## src/rtl/pep_mmacc_splitc_acc_split.sv

```systemverilog
// ---------------------------------------------------------------------------
// pep_mmacc_splitc_acc_split
//
// Write-side split of one half-PSI set of accumulated coefficients into two
// quarter-PSI halves, one per GRAM part. The level-1 permutation swap is
// undone first. Each half then goes into its own small FIFO with an
// independent valid/ready output, so the two GRAM parts can stall separately.
//
// Ports
//   clk, s_rst_n        clock, asynchronous active-low reset
//   in_data             [PSI/2][R][MOD_Q_W] accumulated coefficients
//   in_perm_select      level-1 permutation bits (one bit used, see sw_idx)
//   in_rcmd             request command travelling with the set
//   in_vld / in_rdy     input handshake; in_rdy comes from registered state only
//   outX_data           [PSI/4][R][MOD_Q_W] quarter set for GRAM part X
//   outX_rcmd           copy of the rcmd accepted with that quarter set
//   outX_vld / outX_rdy per-part output handshake
//   err_ovf             sticky flag: in_vld was seen while a FIFO was full
//                       (upstream ignored in_rdy); that set is dropped
// ---------------------------------------------------------------------------
module pep_mmacc_splitc_acc_split #(
    parameter int PSI         = 8,
    parameter int R           = 2,
    parameter int MOD_Q_W     = 8,
    parameter int PERM_W      = 4,
    parameter int REQ_CMD_W   = 8,
    parameter int HPSI_SET_ID = 0,
    parameter int FIFO_DEPTH  = 2
) (
    input  logic                                   clk,
    input  logic                                   s_rst_n,
    input  logic [PSI/2-1:0][R-1:0][MOD_Q_W-1:0]   in_data,
    input  logic [PERM_W-1:0]                      in_perm_select,
    input  logic [REQ_CMD_W-1:0]                   in_rcmd,
    input  logic                                   in_vld,
    output logic                                   in_rdy,
    output logic [PSI/4-1:0][R-1:0][MOD_Q_W-1:0]   out0_data,
    output logic [REQ_CMD_W-1:0]                   out0_rcmd,
    output logic                                   out0_vld,
    input  logic                                   out0_rdy,
    output logic [PSI/4-1:0][R-1:0][MOD_Q_W-1:0]   out1_data,
    output logic [REQ_CMD_W-1:0]                   out1_rcmd,
    output logic                                   out1_vld,
    input  logic                                   out1_rdy,
    output logic                                   err_ovf
);

    localparam int QPSI   = PSI / 4;
    // Bit of the level-1 permutation word that swaps this instance's halves.
    localparam int SW_IDX = (PSI / 2 * R * HPSI_SET_ID) / (2 * QPSI * R);
    localparam int PTR_W  = (FIFO_DEPTH > 1) ? $clog2(FIFO_DEPTH) : 1;
    localparam int OCC_W  = $clog2(FIFO_DEPTH + 1);

    typedef logic [QPSI-1:0][R-1:0][MOD_Q_W-1:0] quarter_t;

    // ------------------------------------------------------------------
    // Permutation undo and half routing
    // ------------------------------------------------------------------
    logic     sw;
    logic     perm_unused;
    quarter_t half_lo;
    quarter_t half_hi;
    quarter_t half_w   [2];

    assign sw          = in_perm_select[SW_IDX];
    // Only one permutation bit matters for this instance.
    assign perm_unused = ^in_perm_select;
    assign half_lo     = in_data[QPSI-1:0];
    assign half_hi     = in_data[PSI/2-1:QPSI];
    assign half_w[0]   = sw ? half_hi : half_lo;
    assign half_w[1]   = sw ? half_lo : half_hi;

    // ------------------------------------------------------------------
    // Shared accept / overflow logic
    // ------------------------------------------------------------------
    logic [OCC_W-1:0]     occ_w      [2];
    logic                 full_w     [2];
    logic                 out_rdy_w  [2];
    logic                 out_vld_w  [2];
    quarter_t             out_data_w [2];
    logic [REQ_CMD_W-1:0] out_rcmd_w [2];

    // Held low through reset and for the cycle in which reset is released;
    // ready appears from the first clock edge after release.
    logic alive_reg;
    logic err_ovf_reg;
    logic accept;
    logic ovf_hit;

    assign out_rdy_w[0] = out0_rdy;
    assign out_rdy_w[1] = out1_rdy;

    assign in_rdy  = alive_reg & ~full_w[0] & ~full_w[1];
    assign accept  = in_vld & in_rdy;
    // A valid while either FIFO is full can only come from an upstream that
    // did not honour in_rdy; the set is not stored.
    assign ovf_hit = in_vld & (full_w[0] | full_w[1]);

    always_ff @(posedge clk or negedge s_rst_n) begin
        if (!s_rst_n) begin
            alive_reg   <= 1'b0;
            err_ovf_reg <= 1'b0;
        end else begin
            alive_reg <= 1'b1;
            if (ovf_hit) begin
                err_ovf_reg <= 1'b1;
            end
        end
    end

    assign err_ovf = err_ovf_reg;

    // ------------------------------------------------------------------
    // Per-half FIFOs. Both are written by the same accept, so entries land
    // in identical order and the k-th pop on each side shares one rcmd.
    // ------------------------------------------------------------------
    genvar gi;
    generate
        for (gi = 0; gi < 2; gi++) begin : g_half
            quarter_t             data_mem [FIFO_DEPTH];
            logic [REQ_CMD_W-1:0] rcmd_mem [FIFO_DEPTH];
            logic [PTR_W-1:0]     wr_ptr_reg;
            logic [PTR_W-1:0]     rd_ptr_reg;
            logic [PTR_W-1:0]     wr_ptr_next;
            logic [PTR_W-1:0]     rd_ptr_next;
            logic [OCC_W-1:0]     occ_reg;
            logic                 pop;

            assign pop = (occ_reg != '0) & out_rdy_w[gi];

            // Pointers wrap at FIFO_DEPTH, which need not be a power of two.
            assign wr_ptr_next = (wr_ptr_reg == PTR_W'(FIFO_DEPTH - 1)) ? '0 : wr_ptr_reg + 1'b1;
            assign rd_ptr_next = (rd_ptr_reg == PTR_W'(FIFO_DEPTH - 1)) ? '0 : rd_ptr_reg + 1'b1;

            always_ff @(posedge clk or negedge s_rst_n) begin
                if (!s_rst_n) begin
                    wr_ptr_reg <= '0;
                    rd_ptr_reg <= '0;
                    occ_reg    <= '0;
                    for (int i = 0; i < FIFO_DEPTH; i++) begin
                        data_mem[i] <= '0;
                        rcmd_mem[i] <= '0;
                    end
                end else begin
                    if (accept) begin
                        data_mem[wr_ptr_reg] <= half_w[gi];
                        rcmd_mem[wr_ptr_reg] <= in_rcmd;
                        wr_ptr_reg           <= wr_ptr_next;
                    end
                    if (pop) begin
                        rd_ptr_reg <= rd_ptr_next;
                    end
                    // Simultaneous push and pop leaves the count unchanged.
                    case ({accept, pop})
                        2'b10:   occ_reg <= occ_reg + 1'b1;
                        2'b01:   occ_reg <= occ_reg - 1'b1;
                        default: occ_reg <= occ_reg;
                    endcase
                end
            end

            assign occ_w[gi]      = occ_reg;
            assign full_w[gi]     = (occ_reg == OCC_W'(FIFO_DEPTH));
            assign out_vld_w[gi]  = (occ_reg != '0);
            assign out_data_w[gi] = data_mem[rd_ptr_reg];
            assign out_rcmd_w[gi] = rcmd_mem[rd_ptr_reg];
        end
    endgenerate

    assign out0_data = out_data_w[0];
    assign out0_rcmd = out_rcmd_w[0];
    assign out0_vld  = out_vld_w[0];
    assign out1_data = out_data_w[1];
    assign out1_rcmd = out_rcmd_w[1];
    assign out1_vld  = out_vld_w[1];

endmodule

```

## config.mk

```make
export PLATFORM = ihp-sg13g2
export DESIGN_NAME = pep_mmacc_splitc_acc_split
export DESIGN_NICKNAME = d
export VERILOG_FILES = /design/src/rtl/pep_mmacc_splitc_acc_split.sv
export SDC_FILE = /design/constraint.sdc
export NUM_CORES = 1
export LEC_CHECK = 0
export ABC_AREA = 1
export BUFFER_PORTS_ARGS = -buffer_cell sg13g2_buf_2
export CORE_MARGIN = 20
export CORE_UTILIZATION = 45
export DETAILED_ROUTE_END_ITERATION = 10
export PLACE_DENSITY = 0.74
export SYNTH_ARGS = -nofsm -noshare
export SYNTH_HDL_FRONTEND = slang
export SYNTH_SLANG_ARGS = --single-unit
```

## constraint.sdc

```tcl
create_clock -name clk -period 1.42 [get_ports clk]
set_clock_uncertainty 0.15 [all_clocks]
set_input_delay 0.284 -clock clk [delete_from_list [all_inputs] [get_ports clk]]
set_output_delay 0.284 -clock clk [all_outputs]
set_load 0.05 [all_outputs]
```

## ihp-sg13g2_excerpts/config.mk

```make
# Excerpt of ihp-sg13g2/config.mk
# The design's config.mk overrides what is set with ?=.
export DONT_USE_CELLS += \
sg13g2_lgcp_1 \
sg13g2_sighold \
sg13g2_slgcp_1 \
sg13g2_dfrbp_2
export MIN_ROUTING_LAYER    ?= Metal2
export MAX_ROUTING_LAYER    ?= Metal5
```

## ihp-sg13g2_excerpts/tech.lef

```lef
# Excerpt of ihp-sg13g2/lef/sg13g2_tech.lef
LAYER Metal1
  TYPE ROUTING ;
  DIRECTION HORIZONTAL ;
  PITCH 0.42 ;
  WIDTH 0.16 ;
END Metal1
LAYER Metal2
  TYPE ROUTING ;
  DIRECTION VERTICAL ;
  PITCH 0.48 ;
  WIDTH 0.20 ;
END Metal2
LAYER Metal3
  TYPE ROUTING ;
  DIRECTION HORIZONTAL ;
  PITCH 0.42 ;
  WIDTH 0.20 ;
END Metal3
LAYER Metal4
  TYPE ROUTING ;
  DIRECTION VERTICAL ;
  PITCH 0.48 ;
  WIDTH 0.20 ;
END Metal4
LAYER Metal5
  TYPE ROUTING ;
  DIRECTION HORIZONTAL ;
  PITCH 0.42 ;
  WIDTH 0.20 ;
END Metal5
# Excerpt of ihp-sg13g2/lef/sg13g2_stdcell.lef
SITE CoreSite
  CLASS CORE ;
  SIZE 0.48 BY 3.78 ;
END CoreSite
```

## ihp-sg13g2_excerpts/setRC.tcl

```tcl
# Excerpt of ihp-sg13g2/setRC.tcl
# Resistance in kohm and capacitance in pF, per um of wire. Final timing uses extracted values instead.
set_layer_rc -layer Metal2 -resistance 2.53519E-03 -capacitance 1.69121E-04
set_layer_rc -layer Metal3 -resistance 1.54329E-03 -capacitance 1.82832E-04
set_layer_rc -layer Metal4 -resistance 6.31424E-04 -capacitance 1.66454E-04
set_layer_rc -layer Metal5 -resistance 6.84051E-04 -capacitance 8.57431E-05
set_wire_rc -signal -resistance 2.07259E-03 -capacitance 1.73072E-04
set_wire_rc -clock -resistance 2.48603E-03 -capacitance 1.44812E-04
```

## ihp-sg13g2_excerpts/cells.lib

```liberty
/* An excerpt, not the whole library; the values are those that the flow read. Cells: for some kinds
   of gate, the type with the most instances after synthesis of the first run. Some cells of the
   worst setup path after synthesis of the first run are included. Delay tables are given for some
   arcs of that path, cut to the rows and columns near its slews and loads. Everything else is left
   out. */
/* ihp-sg13g2/lib/sg13g2_stdcell_typ_1p20V_25C.lib */
library (sg13g2_stdcell_typ_1p20V_25C) {
  delay_model : table_lookup;
  capacitive_load_unit (1,pf);
  leakage_power_unit : "1pW";
  time_unit : "1ns";
  voltage_unit : "1V";
  nom_temperature : 25;
  nom_voltage : 1.2;
  operating_conditions (sg13g2_stdcell_typ_1p20V_25C) {
    process : 1;
    temperature : 25;
    voltage : 1.2;
  }
  lu_table_template (TIMING_DELAY_7x7ds1) {
    variable_1 : input_net_transition;
    variable_2 : total_output_net_capacitance;
  }
  cell (sg13g2_buf_1) {
    area : 7.2576;
    pin (X) {
      direction : "output";
      function : "A";
      max_capacitance : 0.3;
      timing () {
        related_pin : "A";
        timing_sense : positive_unate;
        timing_type : combinational;
        cell_fall (TIMING_DELAY_7x7ds1) {
          index_1 ("0.0186, 0.0966");
          index_2 ("0.001, 0.0234, 0.039");
          values ( \
            "0.0526983, 0.107891, 0.142774", \
            "0.0854813, 0.142136, 0.177085" \
          );
        }
      }
    }
    pin (A) {
      direction : "input";
      capacitance : 0.00226339;
    }
  }
  cell (sg13g2_dfrbpq_1) {
    area : 48.9888;
    pin (Q) {
      direction : "output";
      function : "IQ";
      max_capacitance : 0.3;
      timing () {
        related_pin : "CLK";
        timing_sense : non_unate;
        timing_type : rising_edge;
        cell_fall (TIMING_DELAY_7x7ds1) {
          index_1 ("0.0186, 0.0966, 0.174");
          index_2 ("0.001, 0.0234");
          values ( \
            "0.154285, 0.209118", \
            "0.191894, 0.246853", \
            "0.217177, 0.272107" \
          );
        }
      }
    }
    pin (CLK) {
      direction : "input";
      capacitance : 0.00276968;
    }
    pin (D) {
      direction : "input";
      capacitance : 0.00141962;
    }
    pin (RESET_B) {
      direction : "input";
      capacitance : 0.00508666;
    }
    ff (IQ,IQN) {
      clear : "RESET_B'";
      clocked_on : "CLK";
      next_state : "D";
    }
  }
  cell (sg13g2_inv_1) {
    area : 5.4432;
    cell_leakage_power : 63.0032;
    pin (Y) {
      direction : "output";
      function : "!(A)";
      max_capacitance : 0.3;
    }
    pin (A) {
      direction : "input";
      capacitance : 0.00286745;
    }
  }
  cell (sg13g2_nand2_1) {
    area : 7.2576;
    cell_leakage_power : 81.2456;
    pin (Y) {
      direction : "output";
      function : "!(A*B)";
      max_capacitance : 0.3;
    }
    pin (A) {
      direction : "input";
      capacitance : 0.00288593;
    }
    pin (B) {
      direction : "input";
      capacitance : 0.00297812;
    }
  }
  cell (sg13g2_o21ai_1) {
    area : 9.072;
    cell_leakage_power : 126.64;
    pin (Y) {
      direction : "output";
      function : "!((A1+A2)*B1)";
      max_capacitance : 0.3;
      timing () {
        related_pin : "A1";
        timing_sense : negative_unate;
        timing_type : combinational;
        cell_rise (TIMING_DELAY_7x7ds1) {
          index_1 ("0.0186, 0.0966, 0.174, 0.3294");
          index_2 ("0.0234, 0.039, 0.0648, 0.108");
          values ( \
            "0.223627, 0.330984, 0.508018, 0.804765", \
            "0.256032, 0.363672, 0.540956, 0.837477", \
            "0.283765, 0.391799, 0.569293, 0.86581", \
            "0.334521, 0.447091, 0.626565, 0.923634" \
          );
        }
      }
    }
    pin (A1) {
      direction : "input";
      capacitance : 0.00337155;
    }
    pin (A2) {
      direction : "input";
      capacitance : 0.0033406;
    }
    pin (B1) {
      direction : "input";
      capacitance : 0.00320963;
    }
  }
}
```

---- Use of the excerpt's cells after synthesis of the first run ----
cells by type
  cell type                      count  total area (um2)
  nand2_1                        288    2090.2
  o21ai_1                        272    2467.6
  inv_1                          192    1045.1
  dfrbpq_1                       170    8328.1
  buf_1                          28     203.2
  types not in the excerpt (16)  134    1734.6
  total                          1084   15868.7

---- Cell delays on the worst setup path before layout of the first run ----
OpenSTA, ideal clock, no wires.
launch
  kind .................................... register -> output
  launch clock arrival .................... 0.0000 ns
arc by arc
  cell type  timing arc  edge in and out  slew at the input (ns)  fanout  output load (pF)  arc delay (ns)  arrival at the output (ns)
  dfrbpq_1   CLK->Q      rise->fall       0.0000                  1       0.0022            0.1483          0.1483
  buf_1      A->X        fall->fall       0.0180                  9       0.0207            0.1010          0.2494
  buf_1      A->X        fall->fall       0.0720                  10      0.0328            0.1523          0.4017
  o21ai_1    A1->Y       fall->rise       0.1081                  1       0.0500            0.4434          0.8452
at the end point
  data arrival time ....................... 0.8452 ns
  required time ........................... 0.9860 ns
  setup slack ............................. 0.1408 ns

==> results of run 1 <==
Yosys cell counts, drive strengths merged:
cell type,number
nand2,289
nand4,1
nor2b,3
nand2b,6
nor2,34
o21ai,272
dfrbpq,170
nand3,6
tiehi,1
inv,194
a21o,1
a21oi,32
buf,69
xor2,2
xnor2,4
final cells by class:
type	count	area, um^2
Sequential cell	170	8340
Multi-Input combinational cell	650	5530
Clock buffer	49	1500
Inverter	194	1060
Fill cell	1640	12400
Timing Repair Buffer	342	5040
Clock inverter	10	54.4
Tie cell	1	7.26
metrics by stage:
step | setup WS (ps) | power [uW] | setup TNS [ps] | utilization, % | cell area [um^2]
final | -179 | 26700 | -7770 | 63.4 | 21500
after global routing | -246 | 27800 | -14160 | 63.4 | 21500
after CTS | -202 | 25900 | -10060 | 61.8 | 21000
after detailed placement | -188 | 19100 | -5840 | 53.3 | 18100
after global placement | 47.8 | 18900 | 0 | 53.3 | 18100
after floorplan | 141 | 16200 | 0 | - | 15900
layer usage:
| layer | global-route usage, % | vias to the layer above | wire length (um) |
|---|---|---|---|
| Metal2 | 24.8 | 3763 | 21100 |
| Metal1 | - | 4168 | - |
| Metal5 | 0 | - | 23 |
| Metal4 | 0.340 | 2 | 1470 |
| Metal3 | 14.1 | 247 | 15500 |
worst min path at each step:
stage / to / start
3_3_place_gp: g_half[1].data_mem[3]$_DFFE_PN0P_ / g_half[1].data_mem[3]$_DFFE_PN0P_
2_1_floorplan: g_half[0].rcmd_mem[0]$_DFFE_PN0P_ / g_half[0].rcmd_mem[0]$_DFFE_PN0P_
5_1_grt: g_half[0].data_mem[14]$_DFFE_PN0P_ / s_rst_n
3_5_place_dp: err_ovf$_DFFE_PN0P_ / err_ovf$_DFFE_PN0P_
4_1_cts: g_half[0].data_mem[14]$_DFFE_PN0P_ / s_rst_n
6_report: g_half[0].data_mem[14]$_DFFE_PN0P_ / s_rst_n
cells by family after synthesis:
| family | count (synthesis) |
|---|---|
| simple gates | 339 |
| flops | 170 |
| compound gates | 305 |
| buf+inv | 263 |
| other cells | 1 |
| xor+xnor | 6 |
timing repair:
item,CTS,global route
hold endpoints to repair,34,0
gates resized for setup,167,68
setup endpoints to repair,81,103
setup buffers,7,12
pin swaps,42,24
cloned,0,0
hold buffers,10,0
cells in the final DEF, fill, tap and decap left out:
| master | synthesis | final |
|---|---|---|
| buf_8 | 36 | 100 |
| dfrbpq_1 | 170 | 166 |
| buf_2 | 4 | 110 |
| dlygate4sd3_1 | 0 | 10 |
| dfrbpq_2 | 0 | 4 |
| o21ai_1 | 272 | 272 |
| inv_1 | 192 | 202 |
| inv_2 | 2 | 2 |
| tiehi | 1 | 1 |
| a21oi_1 | 32 | 32 |
| nand2b_1 | 6 | 6 |
| nor2_2 | 2 | 2 |
| xor2_1 | 2 | 2 |
| nor2b_2 | 3 | 3 |
| nor2_1 | 32 | 32 |
| nand4_1 | 1 | 1 |
| nand2_1 | 288 | 245 |
| buf_4 | 1 | 88 |
| buf_1 | 28 | 53 |
| a21o_1 | 1 | 1 |
| nand2_2 | 1 | 44 |
| buf_16 | 0 | 30 |
| xnor2_1 | 4 | 4 |
| nand3_1 | 6 | 6 |
power groups by stage:
| stage | Combinational (uW) | Sequential (uW) | Clock [uW] |
|---|---|---|---|
| 2_1_floorplan | 6040 | 10100 | 0 |
| 3_3_place_gp | 8650 | 10300 | 0 |
| 3_5_place_dp | 8790 | 10300 | 0 |
| 4_1_cts | 10700 | 10300 | 4960 |
| 5_1_grt | 12100 | 10500 | 5190 |
| 6_report | 11400 | 10400 | 4960 |
worst reg2reg max path: cells and delay by family (launching register included):
family,cells,stage delay (ps)
flip-flops,1,200
buffers and inverters,5,520
AO/OA/AOI/OAI,1,50
AND/OR/NAND/NOR,4,300
==> impl_metrics.csv, run 1 <==
group,metric,value,unit
setup_path,crit_slowest_cell,"dfrbpq_2",
job,maxCapViolCount,0,
sta,worst_slack,-179,ps
setup_path,timing.critical_path.depth,4,
grt,grt_start_max_net_pins,17,
power,power.density,1240,mW/mm^2
clock_tree,clock_net_sink_count,170,
power,power.static_leakage,0.987,uW
clock_tree,h-tree-depth,5,
setup_path,timing.rr.start,"g_half[1].occ_reg[0]$_DFFE_PN0P_",
floorplan,die_h,228,um
layout,final-instance-count-excl-fill,1416,
routing,total_via_count_after_detailed_routing,8180,
floorplan,nWellTaps,0,
setup_path,worst-path-max-fanout,6,
grt,via_count_of_the_first_global_routing_pass,7924,
setup_path,worst_ep_arrival_time,1170,ps
sta,timing.final.max_slew_violations,0,
routing,drt-total-wl,38100,um
synthesis,synth.lib_cells_used.distinct,21,
synthesis,synth_seq_area_share,52.5,%
min_path,worstHoldPathType,"in -> async",
sta,setup-violations-final,80,
sta,max_slew_margin,89.2,%
setup_path,worst_path_dominant_cell_family,"buffers and inverters",
setup_path,data_required_time_at_the_worst_endpoint,990,ps
sta,timing.hold.ws,34.8,ps
routing,drt-wirelength-per-cell,26.9,um
routing,initialDrtViolationCount,442,
power,power.ir.vdd_worst,0.0156,V
run_status,status,"complete, but fails checks",
setup_path,cp-endpoint,"out1_data[2]",
setup_path,cp-start-kind,"flop",
power,combinationalPowerShare,42.5,%
routing,drc,0,
synthesis,post_synth_instance_area,0.0159,mm^2
setup_path,worst_r2r_path_depth,10,
synthesis,synth_compound_gate_area_share,17.5,%
sta,period_share,113,%
synthesis,yosys.area_share.xor_xnor,0.549,%
floorplan,die_area,0.0519,mm^2
clock_tree,worst_setup_hold_path_clk_slew,30,ps
clock_tree,cts_tree,"done",
power,sequentialPowerShare,38.9,%
synthesis,synth.mux.area_fraction,0,%
power,p_int,17900,uW
synthesis,warnings_synthesis,1,
setup_path,worst-path-buf-inv,3,
synthesis,synthDominantAreaCellType,"dfrbpq_1",
sta,fmaxAchievable,625,MHz
setup_path,critPathCaptureType,"output port",
synthesis,synth_seq_cells,170,
sta,post-route-min-period,1600,ps
layout,largest_register_ff_count,128,
floorplan,starting_density_of_the_core,46.7,%
grt,globalRoute.totalOverflow,0,
grt,gr-usage-all-layers,9.50,%
floorplan,core.rowCount,48,
floorplan,io_pins,165,
synthesis,synthesis.nets,1165,
floorplan,floorplan.die.width,228,um
routing,route.detailed.vias_per_inst,5.78,
synthesis,synth_comb_area_leader,"compound AO/OA/AOI/OAI gates",
sta,rsz0062_at_grt,"yes",
synthesis,avg_synthesized_cell_area,14.6,um^2
power,power.share.clock,18.6,%
placement,dp_hpwl,28100,um
layout,area_growth,35.7,%
placement,gp_routability_congestion,0.589,
placement,port_buffers,161,
setup_path,path_common_cell,"buf_8",
setup_path,longest_individual_stage_delay_on_the_worst_path,210,ps
clock_tree,number_of_buffers_on_the_longest_clock_path,3,
sta,drv_fanout,1,
grt,number_of_antenna_violations_at_the_first_check_in_global_routing,0,
synthesis,synthSimpleGateAreaFrac,15.8,%
run_status,failing_checks,"fanout limit, setup timing",
grt,global_route_wire_length_before_repair,56100,um
setup_path,worstPathCellList,"buf_8 > buf_8 > o21ai_1 > buf_4",
setup_path,worst-r2r-setup-slack,70,ps
routing,drtAntennaViolNets,0,
clock_tree,clk-insertion-delay-late,370,ps
setup_path,timing.setup.critical_path_class,"reg -> out",
placement,dpl.cell_count,1329,
sta,tightest_pin_transition,270,ps
layout,fin_nets,1489,
layout,final_layout_size_suffix_gt1_share,27.0,%
clock_tree,number_of_buffers_added_by_the_clock_tree_synthesis_step,49,
synthesis,synthDominantCellAreaShare,52.5,%
setup_path,worst_r2r_endpoint,"g_half[0].data_mem[29]$_DFFE_PN0P_",
clock_tree,clock_tree.root_cell,"buf_8",
synthesis,syn_inst,1084,
synthesis,yosys-top-cells-area,"dfrbpq_1 (52%), o21ai_1 (16%), nand2_1 (13%)",
sta,timing_hold_violations_final,0,
setup_path,setup_crit_start,"g_half[1].rd_ptr_reg$_DFFE_PN0P_",
power,switching_power,8830,uW
floorplan,core_area,0.0340,mm^2
layout,antennaDiodeCount,0,
power,sw_frac_of_total,33.0,%
routing,drt_pre_antenna_iters,4,
No activity file was read; power rests on OpenSTA's default activity.
==> run 2, diff against run 1 <==
Settings changed: CORE_UTILIZATION 45 to 55, PLACE_DENSITY 0.74 to 0.87.
Clock period 1.42 ns to 1.5 ns, I/O delays scaled along.
==> impl_metrics.csv, run 2 (synthesis results as in run 1) <==
group,metric,value,unit
floorplan,nWellTaps,0,
routing,drt-wirelength-per-cell,28.6,um
sta,worst_slack,-166,ps
sta,period_share,111,%
setup_path,timing.rr.start,"g_half[1].occ_reg[0]$_DFFE_PN0P_",
placement,dp_hpwl,27700,um
grt,global_route_wire_length_before_repair,59300,um
clock_tree,h-tree-depth,5,
layout,layout.cells.most_common_list,"o21ai_1 (272), nand2_1 (243), inv_1 (202), dfrbpq_1 (166), buf_2 (110)",
setup_path,worstPathCellList,"buf_8 > buf_16 > buf_16 > buf_1 > buf_8 > o21ai_1 > buf_4",
setup_path,worst_r2r_path_depth,10,
grt,number_of_antenna_violations_at_the_first_check_in_global_routing,0,
setup_path,critPathCaptureType,"output port",
run_status,status,"complete, but fails checks",
routing,route.detailed.vias_per_inst,6.16,
layout,final_cell_area,0.0212,mm^2
sta,timing_hold_violations_final,0,
floorplan,io_pins,165,
setup_path,worst-path-max-fanout,8,
placement,dpl.cell_count,1345,
min_path,worstHoldPathType,"in -> reg",
sta,drv_fanout,1,
job,maxCapViolCount,0,
routing,drc,0,
setup_path,data_required_time_at_the_worst_endpoint,1050,ps
layout,fillers,1062,
layout,largest_register_ff_count,128,
routing,drt-total-wl,41000,um
clock_tree,clock_net_sink_count,170,
sta,fmaxAchievable,600,MHz
routing,initialDrtViolationCount,783,
routing,routedLengthmetal2,21300,um
min_path,hold_start,"in_data[24]",
power,power.ir.vdd_worst,0.0154,V
floorplan,die_h,210,um
power,power.density,1190,mW/mm^2
setup_path,worst-r2r-setup-slack,40,ps
floorplan,die_area,0.0440,mm^2
layout,fin_nets,1505,
setup_path,setup_crit_start,"g_half[0].rd_ptr_reg$_DFFE_PN0P_",
placement,port_buffers,161,
grt,via_count_of_the_first_global_routing_pass,8175,
clock_tree,worst_setup_hold_path_clk_slew,30,ps
routing,routed-wl-metal3,16100,um
routing,metal4_wirelength,3520,um
sta,tightest_pin_transition,261,ps
setup_path,crit_slowest_cell,"dfrbpq_2",
floorplan,floorplan.die.width,210,um
clock_tree,number_of_buffers_added_by_the_clock_tree_synthesis_step,49,
routing,drt_pre_antenna_iters,4,
layout,utilization_of_the_core_after_routing,75.2,%
clock_tree,number_of_buffers_on_the_longest_clock_path,3,
min_path,hold-path-cell-count,5,
sta,rsz0062_at_grt,"yes",
placement,placement.cell_area,0.0179,mm^2
sta,timing.final.max_slew_violations,0,
clock_tree,clk-insertion-delay-late,370,ps
sta,post-route-min-period,1670,ps
power,power.static_leakage,0.659,uW
setup_path,timing.setup.critical_path_class,"reg -> out",
min_path,worstHoldEndpoint,"g_half[1].data_mem[24]$_DFFE_PN0P_",
layout,antennaDiodeCount,0,
layout,layout_commonest_cell,"o21ai_1",
run_status,failing_checks,"fanout limit, setup timing",
grt,globalRoute.totalOverflow,0,
setup_path,cp-start-kind,"flop",
clock_tree,cts_tree,"done",
setup_path,worst_r2r_endpoint,"g_half[1].data_mem[13]$_DFFE_PN0P_",
floorplan,starting_density_of_the_core,56.3,%
placement,gp_routability_congestion,0.630,
sta,max_slew_margin,89.6,%
floorplan,core.rowCount,44,
routing,total_via_count_after_detailed_routing,8826,
grt,grt_start_max_net_pins,17,
floorplan,core_area,0.0282,mm^2
grt,gr-usage-all-layers,11.8,%
clock_tree,clock_tree.root_cell,"buf_8",
layout,area_growth,33.6,%
layout,final-instance-count-excl-fill,1432,
setup_path,longest_individual_stage_delay_on_the_worst_path,200,ps
setup_path,worst_ep_arrival_time,1220,ps
routing,drtAntennaViolNets,0,
placement,pre_cts_slack,-79.5,ps
sta,setup-violations-final,78,
layout,final_layout_size_suffix_gt1_share,24.7,%
run 2: what timing repair did:
action / in CTS / in global routing
hold endpoints to repair: 31 / 1
gates resized for setup: 169 / 62
setup endpoints to repair: 83 / 96
setup buffers: 14 / 7
pin swaps: 59 / 13
hold buffers: 10 / 1
run 2: worst max-delay path by stage:
stage / endpoint / slack [ps] / depth (start not counted)
finish: out0_data[7] / -170 / 7
global route: out0_data[7] / -240 / 7
CTS: out0_data[26] / -150 / 6
detailed placement: g_half[1].data_mem[18]$_DFFE_PN0P_ / -80 / 9
global placement: g_half[1].data_mem[25]$_DFFE_PN0P_ / 80 / 8
floorplan: out0_data[0] / 200 / 3
run 2: area by class of cell:
class	count	area, um^2	area share [%]
multi-input cells	650	5530	26.1
clock inverters	10	54.4	0.257
inverters	194	1060	5.00
clock buffers	49	1500	7.09
flip-flops and latches	170	8340	39.3
tie cells	1	7.26	0.0342
repair buffers	358	4710	22.2
run 2: through the flow:
step / TNS [ps] / power, uW / hold slack (ps)
floorplan: 0 / 15300 / 127
global placement: 0 / 17700 / 124
detailed placement: -276 / 17900 / 140
CTS: -4960 / 24400 / 2.25
global route: -11530 / 26200 / 46.5
finish: -5650 / 25200 / 65.7
run 2: where the power goes:
| part | total [uW] | switching, uW | internal, uW |
|---|---|---|---|
| sequential | 9920 | 739 | 9180 |
| combinational | 10600 | 6230 | 4360 |
| clock | 4700 | 1520 | 3180 |
run 2: critical path: cells and delay by family (launching register included):
kind,cells,cell delay (ps)
buffers and inverters,6,560
DFF,1,200
AOI/OAI and AO/OA,1,90
run 2: layer usage:
metal / GRT usage [%] / vias to the layer above / share of wire [%]
Metal1: - / 4204 / -
Metal2: 31.7 / 4061 / 52
Metal3: 16.8 / 554 / 39
Metal4: 0.731 / 7 / 8.6
Metal5: 0 / - / 0.20
==> run 3, diff against run 2 <==
Settings changed: CORE_UTILIZATION 55 to 38, CTS_CLUSTER_SIZE from default to 6, PLACE_DENSITY 0.87 to 0.65.
==> impl_metrics.csv, run 3 (synthesis results as in run 1) <==
group,metric,value,unit
power,power.ir.vdd_worst,0.0373,V
clock_tree,number_of_buffers_on_the_longest_clock_path,3,
floorplan,core.rowCount,53,
run_status,status,"complete, but fails checks",
layout,fillers,2302,
setup_path,timing.setup.critical_path_class,"reg -> out",
placement,gp_routability_congestion,0.572,
routing,drt_pre_antenna_iters,4,
sta,timing.hold.ws,36.4,ps
sta,setup-violations-final,78,
routing,route.detailed.vias_per_inst,5.60,
layout,fin_nets,1492,
setup_path,longest_individual_stage_delay_on_the_worst_path,220,ps
grt,globalRoute.totalOverflow,0,
setup_path,critPathCaptureType,"output port",
floorplan,starting_density_of_the_core,38.8,%
layout,largest_register_ff_count,128,
power,tot_pwr,25000,uW
setup_path,worst_ep_arrival_time,1180,ps
placement,port_buffers,161,
floorplan,floorplan.die.width,244,um
grt,via_count_of_the_first_global_routing_pass,7967,
layout,area_growth,34.4,%
grt,grt_start_max_net_pins,17,
clock_tree,cts_tree,"done",
run_status,failing_checks,"fanout limit, setup timing",
setup_path,worstPathCellList,"buf_8 > buf_8 > o21ai_1 > buf_4",
floorplan,die_area,0.0597,mm^2
sta,post-route-min-period,1630,ps
setup_path,worst_path_dominant_cell_family,"buffers and inverters",
clock_tree,clk-insertion-delay-late,360,ps
floorplan,core_area,0.0409,mm^2
min_path,worstHoldPathType,"in -> reg",
routing,drtAntennaViolNets,0,
layout,layout_commonest_cell,"o21ai_1",
routing,drt-total-wl,36300,um
routing,metal4_wirelength,1060,um
floorplan,io_pins,165,
setup_path,worst-path-buf-inv,3,
sta,rsz0062_at_grt,"yes",
power,power.static_leakage,1.40,uW
clock_tree,worst_setup_hold_path_clk_slew,30,ps
sta,max_slew_margin,89.2,%
sta,setup_total_negative_slack,-4440,ps
setup_path,crit_slowest_cell,"dfrbpq_2",
routing,routed-wl-metal3,15300,um
setup_path,worst-path-max-fanout,7,
routing,routedLengthmetal2,19900,um
sta,period_share,109,%
floorplan,die_h,244,um
routing,drc,0,
power,power.density,1170,mW/mm^2
placement,dp_hpwl,28000,um
routing,drt-wirelength-per-cell,25.6,um
setup_path,data_required_time_at_the_worst_endpoint,1050,ps
layout,layout.cells.most_common_list,"o21ai_1 (272), nand2_1 (263), inv_1 (202), dfrbpq_1 (167), buf_2 (107)",
sta,fmaxAchievable,614,MHz
sta,worst_slack,-128,ps
grt,number_of_antenna_violations_at_the_first_check_in_global_routing,0,
layout,final_layout_size_suffix_gt1_share,24.2,%
sta,tightest_pin_transition,270,ps
routing,initialDrtViolationCount,387,
clock_tree,h-tree-depth,5,
setup_path,path_common_cell,"buf_8",
floorplan,nWellTaps,0,
grt,global_route_wire_length_before_repair,54200,um
sta,drv_fanout,1,
sta,timing_hold_violations_final,0,
sta,timing.final.max_slew_violations,0,
setup_path,cp-start-kind,"flop",
grt,gr-usage-all-layers,8.00,%
clock_tree,number_of_buffers_added_by_the_clock_tree_synthesis_step,49,
job,maxCapViolCount,0,
routing,total_via_count_after_detailed_routing,7950,
routing,highest-signal-layer,"Metal4",
clock_tree,clock_net_sink_count,170,
layout,antennaDiodeCount,0,
clock_tree,clock_tree.root_cell,"buf_8",
## run 3: per-layer routing
layer / track usage (%) / up-vias
Metal2: 20.5 / 3626
Metal1: - / 4174
Metal5: 0 / -
Metal3: 12.4 / 150
Metal4: 0 / 0
## run 3: stage by stage
| step | worst slack, ps | cells | cell area, um^2 | utilization (%) |
|---|---|---|---|---|
| 5_1_grt | -206 | 1419 | 21300 | 52.2 |
| 3_5_place_dp | 43.5 | 1336 | 18100 | 44.2 |
| 3_3_place_gp | 73.6 | 1336 | 18100 | 44.2 |
| 6_report | -128 | 1419 | 21300 | 52.2 |
| 2_1_floorplan | 205 | 1084 | 15900 | - |
| 4_1_cts | -160 | 1415 | 21000 | 51.3 |
## run 3: worst paths after layout
kind | startpoint | endpoint | slack, ps | depth (start not counted)
hold / removal | out0_rdy | g_half[0].rd_ptr_reg$_DFFE_PN0P_ | 40 | 3
min in group asynchronous | s_rst_n | g_half[1].data_mem[47]$_DFFE_PN0P_ | 170 | 2
max in group asynchronous | s_rst_n | g_half[1].data_mem[8]$_DFFE_PN0P_ | 640 | 3
setup / recovery | g_half[0].rd_ptr_reg$_DFFE_PN0P_ | out0_data[22] | -130 | 4
hold reg to reg | err_ovf$_DFFE_PN0P_ | err_ovf$_DFFE_PN0P_ | 140 | 1
setup reg to reg | g_half[1].occ_reg[0]$_DFFE_PN0P_ | g_half[1].data_mem[42]$_DFFE_PN0P_ | 150 | 9
## run 3: repair_timing
item	CTS	global route
pin swaps	55	12
hold buffers	9	0
gates resized for setup	156	43
endpoints found under the hold margin	33	0
endpoints found under the setup margin	79	97
setup buffers	11	7
## run 3: cell type report
type                    count  area [um^2]  area share (%)
repair buffers            345         4900            23.0
clock inverters            10         54.4           0.255
tie cells                   1         7.26          0.0340
multi-input cells         650         5460            25.6
flip-flops and latches    170         8330            39.1
clock buffers              49         1500            7.05
inverters                 194         1060            4.97
## run 3: worst min-delay path: stages
cell and delay [ps]:
buf_2 60, nand2_1 80, xnor2_1 80
## run 3: power breakdown
part           internal, uW  switching, uW
Clock                  3180           1520
Sequential             9180            579
Combinational          4510           6060
